--- src/rtl/sa_result_reader.sv ---
// Result buffer for the systolic array: captures writeback results per entry and
// streams them to the host in address order over a valid/ready handshake.
module sa_result_reader #(
    parameter int DATA_W = 8,
    parameter int DEPTH  = 16
) (
    input  logic                         clk,
    input  logic                         rst,
    input  logic                         wb_we,
    input  logic [$clog2(DEPTH)-1:0]     wb_addr,
    input  logic [DATA_W-1:0]            wb_data,
    input  logic                         start,
    input  logic                         clr,
    input  logic                         out_ready,
    output logic                         out_valid,
    output logic [DATA_W-1:0]            out_data,
    output logic [$clog2(DEPTH)-1:0]     out_addr,
    output logic                         out_last,
    output logic                         busy,
    output logic                         done,
    output logic [$clog2(DEPTH+1)-1:0]   valid_count
);

    localparam int AW = $clog2(DEPTH);
    localparam int CW = $clog2(DEPTH + 1);
    localparam logic [AW-1:0] LAST_PTR = AW'(DEPTH - 1);

    typedef enum logic [1:0] {ST_IDLE, ST_STREAM, ST_DONE} state_t;

    state_t              state_q, state_d;
    logic [AW-1:0]       ptr_q, ptr_d;
    logic [DEPTH-1:0]    valid_q, valid_d;
    logic [CW-1:0]       count_q, count_d;
    logic                out_valid_q, out_valid_d;
    logic [DATA_W-1:0]   out_data_q, out_data_d;
    logic [AW-1:0]       out_addr_q, out_addr_d;
    logic                out_last_q, out_last_d;
    logic                busy_q, done_q;
    logic [DATA_W-1:0]   mem_q [DEPTH];

    logic accept, hit_valid, hit_bypass;

    assign accept     = out_valid_q & out_ready;
    assign hit_valid  = valid_q[ptr_q];
    assign hit_bypass = wb_we && (wb_addr == ptr_q);

    // NOTE: storage data is don't-care after reset, so the array has no reset and
    // lives in its own process; only the valid bits carry reset state.
    always_ff @(posedge clk) begin
        if (wb_we) mem_q[wb_addr] <= wb_data;
    end

    // clr wipes every valid bit first, then a same-cycle write re-marks its entry.
    always_comb begin
        valid_d = valid_q;
        if (clr)   valid_d = '0;
        if (wb_we) valid_d[wb_addr] = 1'b1;
    end

    always_comb begin
        count_d = '0;
        for (int i = 0; i < DEPTH; i++) count_d = count_d + CW'(valid_d[i]);
    end

    // NOTE: every signal gets its default before the case, so no path can leave a
    // value unassigned and infer a latch.
    always_comb begin
        state_d     = state_q;
        ptr_d       = ptr_q;
        out_valid_d = out_valid_q;
        out_data_d  = out_data_q;
        out_addr_d  = out_addr_q;
        out_last_d  = out_last_q;
        if (clr) begin
            state_d     = ST_IDLE;
            ptr_d       = '0;
            out_valid_d = 1'b0;
        end else begin
            case (state_q)
                ST_IDLE, ST_DONE: begin
                    if (start) begin
                        state_d     = ST_STREAM;
                        ptr_d       = '0;
                        out_valid_d = 1'b0;
                    end
                end
                ST_STREAM: begin
                    if (accept && out_last_q) begin
                        state_d     = ST_DONE;
                        out_valid_d = 1'b0;
                    end else if (!out_valid_q || accept) begin
                        if (hit_valid || hit_bypass) begin
                            out_valid_d = 1'b1;
                            out_data_d  = hit_valid ? mem_q[ptr_q] : wb_data;
                            out_addr_d  = ptr_q;
                            out_last_d  = (ptr_q == LAST_PTR);
                            ptr_d       = ptr_q + AW'(1);
                        end else begin
                            out_valid_d = 1'b0;
                        end
                    end
                end
                default: state_d = ST_IDLE;
            endcase
        end
    end

    // NOTE: sequential state uses non-blocking assignments so every flop samples
    // the pre-edge values regardless of statement order.
    always_ff @(posedge clk or posedge rst) begin
        if (rst) begin
            state_q     <= ST_IDLE;
            ptr_q       <= '0;
            valid_q     <= '0;
            count_q     <= '0;
            out_valid_q <= 1'b0;
            out_data_q  <= '0;
            out_addr_q  <= '0;
            out_last_q  <= 1'b0;
            busy_q      <= 1'b0;
            done_q      <= 1'b0;
        end else begin
            state_q     <= state_d;
            ptr_q       <= ptr_d;
            valid_q     <= valid_d;
            count_q     <= count_d;
            out_valid_q <= out_valid_d;
            out_data_q  <= out_data_d;
            out_addr_q  <= out_addr_d;
            out_last_q  <= out_last_d;
            busy_q      <= (state_d == ST_STREAM);
            done_q      <= (state_d == ST_DONE);
        end
    end

    assign out_valid   = out_valid_q;
    assign out_data    = out_data_q;
    assign out_addr    = out_addr_q;
    assign out_last    = out_last_q;
    assign busy        = busy_q;
    assign done        = done_q;
    assign valid_count = count_q;

endmodule

--- config.mk ---
export PLATFORM = ihp-sg13g2
export DESIGN_NAME = sa_result_reader
export DESIGN_NICKNAME = d
export VERILOG_FILES = /design/src/rtl/sa_result_reader.sv
export SDC_FILE = /design/constraint.sdc
export NUM_CORES = 1
export LEC_CHECK = 0
export BUFFER_PORTS_ARGS = -buffer_cell sg13g2_buf_2
export CAP_MARGIN = 15
export CORE_MARGIN = 20
export CORE_UTILIZATION = 61
export DETAILED_ROUTE_END_ITERATION = 16
export GPL_ROUTABILITY_DRIVEN = 0
export PLACE_DENSITY = 0.93
export SYNTH_ARGS = -nofsm -noshare
export SYNTH_HDL_FRONTEND = slang
export SYNTH_SLANG_ARGS = --single-unit
--- constraint.sdc ---
create_clock -name clk -period 3 [get_ports clk]
set_clock_uncertainty 0.05 [all_clocks]
set_input_delay 0.6 -clock clk [delete_from_list [all_inputs] [get_ports clk]]
set_output_delay 0.6 -clock clk [all_outputs]
set_load 0.05 [all_outputs]
==> metrics.txt, run 1 <==
number of synthesized register bits=169; DRT Pass-1 Iters=7; first-pass GRT wire length=~52,000 µm; PortBufs=38; relative slew slack=0.726; Final ANT Viol Nets=0; Tot GR Track Use=0.116; fin crit period=around 2800 ps; Overall Power=a little under 0.007 W; Top FF cell, synth=dfrbpq_1; starting density of the core=0.637; Syn Inst Count=685; post-route setup slack=about 200 ps; Worst Path Arrival=2990 ps; Crit Path Max Fanout=7; detailed placement HPWL=22,100 µm; core area=~25,000 µm²; H-tree Lvls=5; commonest non-fill, non-tap cell in the layout=dfrbpq_1; Worst Hold Class=reg -> reg; Worst Setup SP=wb_addr[0]; simple-gate share of the synthesized area=0.0881; setup violators final=0; die height=~200 µm; n_diodes=0; Worst R2R Setup Slack=480 ps; largest family of logic cells by synthesized area=multiplexers; hold path startpoint=mem_q[11][7]; Clk pwr share=0.344; GRT overflow=0; layout cell share with drive strength beyond 1=0.114; GR Layer Usage Metal3=0.165; vias in the first global route=~6,700; commonest cells after routing, fill and taps aside=dfrbpq_1 (169), mux2_1 (148), tiehi (128); outcome=finished, violations left; CTS resizes=0; FF-to-FF End=valid_count[2]; Die X=201 µm; unrepaired setup endpoints after global routing=no; Netlist cell types=42; sequential share of the synthesized area=0.522; via count=6,637; total CTS buffers=49; worst-margin pin slew=686 ps; Hold Fails Final Rpt=0; setup tns final=0 ps; period utilization=0.933; syn_area_per_cell=23.2 µm²; cell taking the most area after synthesis=dfrbpq_1; R2R Path Start=valid_q[0]; mux contribution to synthesized area=0.277; CTS tree=done; number of vias per cell=7.29; Max Root-Sink Buffers=3; Achievable Freq=357 MHz; logic gate share of total power=0.104; violated checks=max-fanout violations; pwr/cell area=371 nW/µm²; Residual DRC=0; Max Cap Violations=0; Worst Path Required=3190 ps; sequential power share=0.552; clk sinks=169; largest net degree at the start of global routing=17; Mapped Area=between 15,000 and 20,000 µm²; GRT busiest layer=Metal2; Wirelength per Cell=38.4 µm; Slew Limit Fails=0; die area=40,500 µm²; routing usage on Metal4=0.0138; Area growth, synth to finish=16.5%; switching fraction of total power=0.188; CP Launch Type=primary input; hold_buf cts=0; Clk Latency, worst-skew pair=370 ps; crit end category=flop; compound-cell area share of the yosys netlist=0.0414; worst setup path category=in -> reg; # rows=41; DRT Wirelength=34,900 µm; boundary pin count=39; fin nets=just over 900; Leakage=572 nW; Worst Setup EP=valid_count[2]; VDD IR-drop max=0.00280 V; Worst-path clk slew=20 ps; initial antenna violation count=0; switching pwr=0.00129 W; Int Power=around 0.0056 W; Root Buffer=buf_8; Setup WS pre-CTS=about 110 ps; xor/xnor share of the synthesized area=0.0174; Well Taps=0; Worst Reg-to-Reg Cells=11; Metal2 usage=0.300; post-CTS setup repair buffer count=0; pins over their fanout limit=1; Iter 0 DRT Violations=595; top cell type's share of synthesized area=0.522; Synth area leaders=dfrbpq_1 (52%), mux2_1 (17%), mux4_1 (11%); Syn. warnings=1
==> Yosys cell counts (2+ instances only) <==
cell type,instances
a21o_1,8
a21oi_1,10
a21oi_2,2
a221oi_1,8
a22oi_1,6
and2_1,4
and3_1,3
and4_1,2
buf_1,53
buf_2,7
buf_4,6
buf_8,7
dfrbpq_1,169
inv_1,19
mux2_1,148
mux4_1,45
nand2_1,24
nand2b_1,11
nand2b_2,2
nand3_1,11
nand3b_1,5
nand4_1,9
nor2_1,26
nor2_2,2
nor2b_1,5
nor2b_2,3
nor3_1,11
nor3_2,3
nor4_1,5
o21ai_1,28
or2_1,11
or3_1,5
xnor2_1,13
xor2_1,6
==> cells by family after synthesis <==
logic type                Yosys count
AOI/OAI and AO/OA                  62
buffers and inverters              94
xor gates and xnor gates           19
DFF                               169
and+or+nand+nor                   147
muxes                             193
other                               1
==> worst max-delay path: stages <==
cell	delay (ps)
buf_2	90
buf_1	110
nand3_1	110
buf_1	180
o21ai_1	290
inv_1	160
a221oi_1	220
or3_1	170
and4_1	240
nor2_2	90
a221oi_1	310
nand2_1	170
xnor2_1	130
xnor2_1	100
==> power by group through the flow <==
stage                     clock network, W  logic [W]  registers [W]
after floorplan                          0   0.000491        0.00379
after global placement                   0   0.000634        0.00376
after detailed placement                 0   0.000666        0.00380
after CTS                          0.00235   0.000698        0.00379
after global routing               0.00245   0.000756        0.00382
final                              0.00236   0.000713        0.00380
==> worst min-delay path by stage <==
stage | endpoint | slack (ps) | cells past startpoint
after global placement | out_addr[3] | 230 | 2
after floorplan | valid_q[1] | 250 | 2
after CTS | mem_q[4][5] | 270 | 1
final | mem_q[11][7] | 270 | 1
after detailed placement | out_addr[3] | 240 | 2
after global routing | mem_q[6][6] | 270 | 1
==> state kept, by name (all words and copies together) (netlist names) <==
| signal | count |
|---|---|
| state_q | 1 |
| mem_q | 128 |
| valid_q | 16 |
| out_valid | 1 |
| out_last | 1 |
| out_addr | 4 |
| done | 1 |
| ptr_q | 4 |
| out_data | 8 |
| valid_count | 5 |
==> layer usage <==
metal,wire length (µm),vias up
Metal4,3140,10
Metal5,46,-
Metal1,-,2973
Metal2,17900,3171
Metal3,13800,483
==> per-stage QoR <==
stage | utilization | instance area (µm²) | cells | hold WS [ps]
3_5_place_dp | 0.680 | 16900 | 852 | 236
4_1_cts | 0.742 | 18500 | 910 | 268
5_1_grt | 0.742 | 18500 | 910 | 274
6_report | 0.742 | 18500 | 910 | 267
3_3_place_gp | 0.680 | 16900 | 852 | 232
2_1_floorplan | - | 16800 | 812 | 248
==> final cells by class <==
cell class                      count  area [µm²]
Clock buffer                       49        1500
Fill cell                         822        6420
Tie cell                          128         929
Inverter                           20         111
Multi-Input combinational cell    421        6730
Clock inverter                      9        49.0
Sequential cell                   169        8280
Timing Repair Buffer              114         896
No activity file was read; power rests on OpenSTA's default activity.
==> run 2: changes to the inputs <==
- CORE_UTILIZATION: 61 -> 47
- PLACE_DENSITY: 0.93 -> 0.77
==> run 2 against run 1 <==
Against the previous run:
- the flow still finishes with violations (max-fanout violations)
- worst hold slack got worse by 30 ps
- die area rose by 24%
- design area barely moved
- combinational power fell by 8.1%
- non-clock buffer count fell by 1
- critical path type unchanged
- critical endpoint is now valid_count[3]
- largest power group unchanged
==> metrics.txt, run 2 (same netlist as run 1, synthesis figures left out) <==
period utilization=0.860 (was 0.933); WP buf/inv=4 (unchanged); unrepaired setup endpoints after global routing=no (unchanged); initial antenna violation count=0 (unchanged); setup violators final=0 (unchanged); Worst Path Arrival=2760 ps (was 2990 ps); Well Taps=0 (unchanged); area of the multi-input gates=6730 µm² (unchanged); PortBufs=38 (unchanged); CP Launch Type=primary input (unchanged); boundary pin count=39 (unchanged); core area=32,600 µm² (was 24,900 µm²); crit-path leading delay family=simple AND/OR/NAND/NOR gates (was compound AO/OA/AOI/OAI gates); total CTS buffers=49 (unchanged); starting density of the core=0.487 (was 0.637); worst-margin pin slew=649 ps (was 686 ps); worst setup path category=in -> reg (unchanged); number of vias per cell=6.22 (was 7.29); CTS resizes=0 (unchanged); Tot GR Track Use=0.0742 (was 0.116); CP Cell Sequence=buf_2, buf_1, nand2b_1, buf_1, nor3_1, nor2b_2, inv_1, and3_1, o21ai_1, and3_1, nor2_1, a221oi_1, or4_2, and3_2, a221oi_1 (was buf_2, buf_1, nand3_1, buf_1, o21ai_1, inv_1, a221oi_1, or3_1, and4_1, nor2_2, a221oi_1, nand2_1, xnor2_1, xnor2_1); fillers=1,656 (was 822); Achievable Freq=388 MHz (was 357 MHz); DRT Pass-1 Iters=4 (was 7); fin crit period=2580 ps (was 2800 ps); Crit Path Max Fanout=7 (unchanged); commonest cells after routing, fill and taps aside=dfrbpq_1 (169), mux2_1 (148), tiehi (128) (unchanged); max reg flops=128 (unchanged); Clk Latency, worst-skew pair=370 ps (about the same); Worst-path clk slew=30 ps (was 20 ps); Int Power=0.00557 W (was 0.00558 W); logic gate share of total power=0.097 (was 0.104); H-tree Lvls=5 (unchanged); setup tns final=0 ps (unchanged); via count=5,653 (was 6,637); die height=224 µm (was 201 µm); layout cell share with drive strength beyond 1=0.114 (about the same); crit end category=flop (unchanged); register name with the most flops=mem_q (unchanged); Residual DRC=0 (unchanged); first-pass GRT wire length=42,600 µm (was 51,900 µm); post-CTS setup repair buffer count=0 (unchanged); die area=50,100 µm² (was 40,500 µm²); Area growth, synth to finish=16.5% (about the same); Worst Hold Class=reg -> reg (unchanged); pins over their fanout limit=1 (unchanged); Clk pwr share=0.345 (was 0.344); dpl cell area=16,900 µm² (about the same); detailed placement HPWL=19,800 µm (was 22,100 µm); Largest stage delay, worst path=370 ps (was 310 ps); Worst Path Required=3180 ps (was 3190 ps); CTS tree=done (unchanged); switching fraction of total power=0.174 (was 0.188); pwr/cell area=365 nW/µm² (was 371 nW/µm²); Overall Power=0.00675 W (was 0.00687 W); Die X=224 µm (was 201 µm); Root Buffer=buf_8 (unchanged); largest net degree at the start of global routing=17 (unchanged); relative slew slack=0.741 (was 0.726); outcome=finished, violations left (unchanged); Wirelength per Cell=30.4 µm (was 38.4 µm); Leakage=1000 nW (was 572 nW); Final ANT Viol Nets=0 (unchanged); Hold Fails Final Rpt=0 (unchanged); commonest non-fill, non-tap cell in the layout=dfrbpq_1 (unchanged); violated checks=max-fanout violations (unchanged); GRT overflow=0 (unchanged); fin nets=920 (was 921); FF+latch area=8280 µm² (unchanged); Max Cap Violations=0 (unchanged); hold_buf cts=0 (unchanged); Iter 0 DRT Violations=257 (was 595); clk sinks=169 (unchanged); VDD IR-drop max=0.00313 V (was 0.00280 V); DRT Wirelength=27,700 µm (was 34,900 µm); vias in the first global route=6,060 (was 6,725); sequential power share=0.558 (was 0.552); CP max stage cell=nor3_1 (was a221oi_1); n_diodes=0 (unchanged); # rows=47 (was 41); switching pwr=0.00117 W (was 0.00129 W); final instance area=18,500 µm² (about the same); Slew Limit Fails=0 (unchanged); Max Root-Sink Buffers=3 (unchanged)
-- run 2: cell count changes in the layout (fill, tap and decap cells not counted) --
| cell | before | now |
|---|---|---|
| buf_1 | 76 | 75 |
-- run 2: worst paths after layout --
path	cells past startpoint	slack, ps	to	start
max in group asynchronous	5	1760	out_addr[1]	rst
max	15	420	valid_count[3]	wb_addr[0]
min reg2reg	2	240	out_addr[3]	out_addr[3]
max reg2reg	11	780	valid_count[3]	valid_q[0]
min	2	240	out_addr[3]	out_addr[3]
min in group asynchronous	2	510	valid_count[2]	rst
-- run 2: stage by stage --
stage          instances  utilization  worst slack [ps]  hold slack (ps)
5_1_grt              909        0.568               247              268
3_5_place_dp         851        0.520              81.5              230
4_1_cts              909        0.568               460              237
6_report             909        0.568               420              237
3_3_place_gp         851        0.520               190              222
2_1_floorplan        812            -               476              248
-- run 2: area by class of cell --
cell class                      count  share of cell area
Clock inverter                      9             0.00265
Tie cell                          128              0.0502
Clock buffer                       49              0.0813
Multi-Input combinational cell    421               0.364
Timing Repair Buffer              113              0.0481
Sequential cell                   169               0.448
Inverter                           20             0.00599
-- run 2: tightest hold or removal path, delay by kind of cell (launching register included) --
family,cells,cell delay (ps)
DFF,1,180
AOI/OAI and AO/OA,1,40
and+or+nand+nor,1,40
-- run 2: metal layers --
metal   wire (µm)  vias up  GRT usage
Metal1          -     2965          -
Metal2      14100     2583      0.173
Metal3      13100      105      0.128
Metal4        507        0          0
Metal5          0        -          0
-- run 2: power by group through the flow --
stage	logic [W]	clock network [W]	registers, W
floorplan	0.000491	0	0.00379
global placement	0.000637	0	0.00377
detailed placement	0.000651	0	0.00379
CTS	0.000656	0.00234	0.00376
global route	0.000711	0.00244	0.00380
finish	0.000655	0.00233	0.00376
==> run 3: changes to the inputs <==
==> constraint.sdc (replaced) <==
create_clock -name clk -period 3 [get_ports clk]
set_clock_uncertainty 0.05 [all_clocks]
set_input_delay 0.15 -clock clk [delete_from_list [all_inputs] [get_ports clk]]
set_output_delay 0.15 -clock clk [all_outputs]
set_load 0.05 [all_outputs]
==> run 3 against run 2 <==
Against the previous run:
- the run still ends with max-fanout violations unresolved
- fmax up 4.1%
- critical path depth unchanged
- utilization up 0.36 points
- wire length up 0.75%
- setup slack better by 100 ps
- combinational power up 1%
- design area up 0.63%
- count of clock-buffer cells in the layout unchanged
- non-clock buffer count up 2
- flip-flop and latch count unchanged
- worst hold slack worse by 220 ps
- highest routed layer unchanged
==> metrics.txt, run 3 (same netlist as run 1, synthesis figures left out) <==
fin crit period=2480 ps (was 2580 ps); die area=50,100 µm² (unchanged); Root Buffer=buf_8 (unchanged); GRT overflow=0 (unchanged); # rows=47 (unchanged); Crit Path Max Fanout=8 (was 7); CP Launch Type=primary input (unchanged); detailed placement HPWL=20,200 µm (was 19,800 µm); Achievable Freq=404 MHz (was 388 MHz); Max Cap Violations=0 (unchanged); worst setup path category=in -> reg (unchanged); Clk Latency, worst-skew pair=370 ps (about the same); Residual DRC=0 (unchanged); Hold Slack=14.0 ps (was 237 ps); CP Cell Sequence=dlygate4sd3_1, buf_2, buf_1, buf_1, nand2b_1, o21ai_1, a21o_1, a221oi_1, or3_1, and4_1, or2_1, a221oi_1, or4_2, and3_2, a221oi_1 (was buf_2, buf_1, nand2b_1, buf_1, nor3_1, nor2b_2, inv_1, and3_1, o21ai_1, and3_1, nor2_1, a221oi_1, or4_2, and3_2, a221oi_1); pwr/cell area=363 nW/µm² (was 365 nW/µm²); H-tree Lvls=5 (unchanged); Overall Power=0.00675 W (about the same); Tot GR Track Use=0.0745 (was 0.0742); DRT Pass-1 Iters=5 (was 4); Worst Path Arrival=2660 ps (was 2760 ps); largest net degree at the start of global routing=17 (unchanged); final instance area=18,600 µm² (was 18,500 µm²); core area=32,600 µm² (unchanged); Final ANT Viol Nets=0 (unchanged); starting density of the core=0.487 (unchanged); die height=224 µm (unchanged); register name with the most flops=mem_q (unchanged); via count=5,684 (was 5,653); Hold Fails Final Rpt=0 (unchanged); crit-path most repeated cell=a221oi_1; Area growth, synth to finish=17.2% (was 16.5%); CTS tree=done (unchanged); period utilization=0.826 (was 0.860); FF+latch area=8280 µm² (unchanged); Iter 0 DRT Violations=286 (was 257); Slew Limit Fails=0 (unchanged); violated checks=max-fanout violations (unchanged); boundary pin count=39 (unchanged); first-pass GRT wire length=42,700 µm (was 42,600 µm); hold_buf cts=11 (was 0); n_diodes=0 (unchanged); Worst Path Required=3180 ps (about the same); total CTS buffers=49 (unchanged); vias in the first global route=6,040 (was 6,060); CTS resizes=0 (unchanged); WP buf/inv=4 (unchanged); setup tns final=0 ps (unchanged); DRT Wirelength=27,900 µm (was 27,700 µm); initial antenna violation count=0 (unchanged); VDD IR-drop max=0.00406 V (was 0.00313 V); CP max stage cell=dlygate4sd3_1 (was nor3_1); fin nets=922 (was 920); setup violators final=0 (unchanged); Worst Hold Class=in -> reg (was reg -> reg); dpl cell area=16,900 µm² (about the same); crit end category=flop (unchanged); Well Taps=0 (unchanged); Die X=224 µm (unchanged); commonest non-fill, non-tap cell in the layout=dfrbpq_1 (unchanged); relative slew slack=0.689 (was 0.741); Largest stage delay, worst path=350 ps (was 370 ps); clk sinks=169 (unchanged); area of the multi-input gates=6730 µm² (unchanged); Worst-path clk slew=20 ps (was 30 ps); number of vias per cell=6.24 (was 6.22); Max Root-Sink Buffers=3 (unchanged); crit-path leading delay family=simple AND/OR/NAND/NOR gates (unchanged); outcome=finished, violations left (unchanged); Leakage=1000 nW (about the same); pins over their fanout limit=1 (unchanged); commonest cells after routing, fill and taps aside=dfrbpq_1 (169), mux2_1 (148), tiehi (128) (unchanged); fin util=0.571 (was 0.568); unrepaired setup endpoints after global routing=no (unchanged); post-CTS setup repair buffer count=0 (unchanged); PortBufs=38 (unchanged); Wirelength per Cell=30.6 µm (was 30.4 µm); fillers=1,626 (was 1,656); max reg flops=128 (unchanged); layout cell share with drive strength beyond 1=0.115 (was 0.114); worst-margin pin slew=781 ps (was 649 ps)
run 3: changes by cell type in the layout (fill, tap and decap cells not counted), sizes merged:
cell	delta
dlygate4sd3	+11
buf	-9
run 3: routing by layer:
layer	vias up	global-route usage	wire length [µm]
Metal1	2966	-	-
Metal2	2619	0.177	14300
Metal3	99	0.126	13100
Metal4	0	0	511
Metal5	-	0	0
run 3: stage by stage:
| step | std cells | setup slack, ps |
|---|---|---|
| CTS | 911 | 546 |
| floorplan | 812 | 926 |
| finish | 911 | 523 |
| detailed placement | 842 | 416 |
| global route | 911 | 318 |
| global placement | 842 | 480 |
run 3: worst paths after layout:
path,startpoint,end,slack (ps),depth (start not counted)
min,wb_addr[3],valid_q[1],10,3
min in group asynchronous,rst,out_last,90,2
max reg2reg,valid_q[0],valid_count[2],730,12
min reg2reg,out_addr[3],out_addr[3],230,2
max,clr,valid_count[3],520,15
max in group asynchronous,rst,out_data[6],2120,4
run 3: where the power goes:
group / switching, W / internal, W
Combinational: 0.000285 / 0.000378
Sequential: 0.000149 / 0.00361
Clock: 0.000739 / 0.00159
Total: 0.00117 / 0.00558
run 3: area by class of cell:
class	instances	area share
sequential	169	0.445
tie	128	0.0499
timing repair buffer	115	0.0540
inverter	20	0.00595
multi-input combinational	421	0.362
clock inverter	9	0.00263
clock buffer	49	0.0808
run 3: worst reg2reg max path: cells and delay by family (launching register included):
| family | cells | stage delay (ps) |
|---|---|---|
| buffers and inverters | 1 | 180 |
| xor gates and xnor gates | 2 | 350 |
| AOI/OAI and AO/OA | 3 | 430 |
| DFF | 1 | 220 |
| and+or+nand+nor | 6 | 930 |
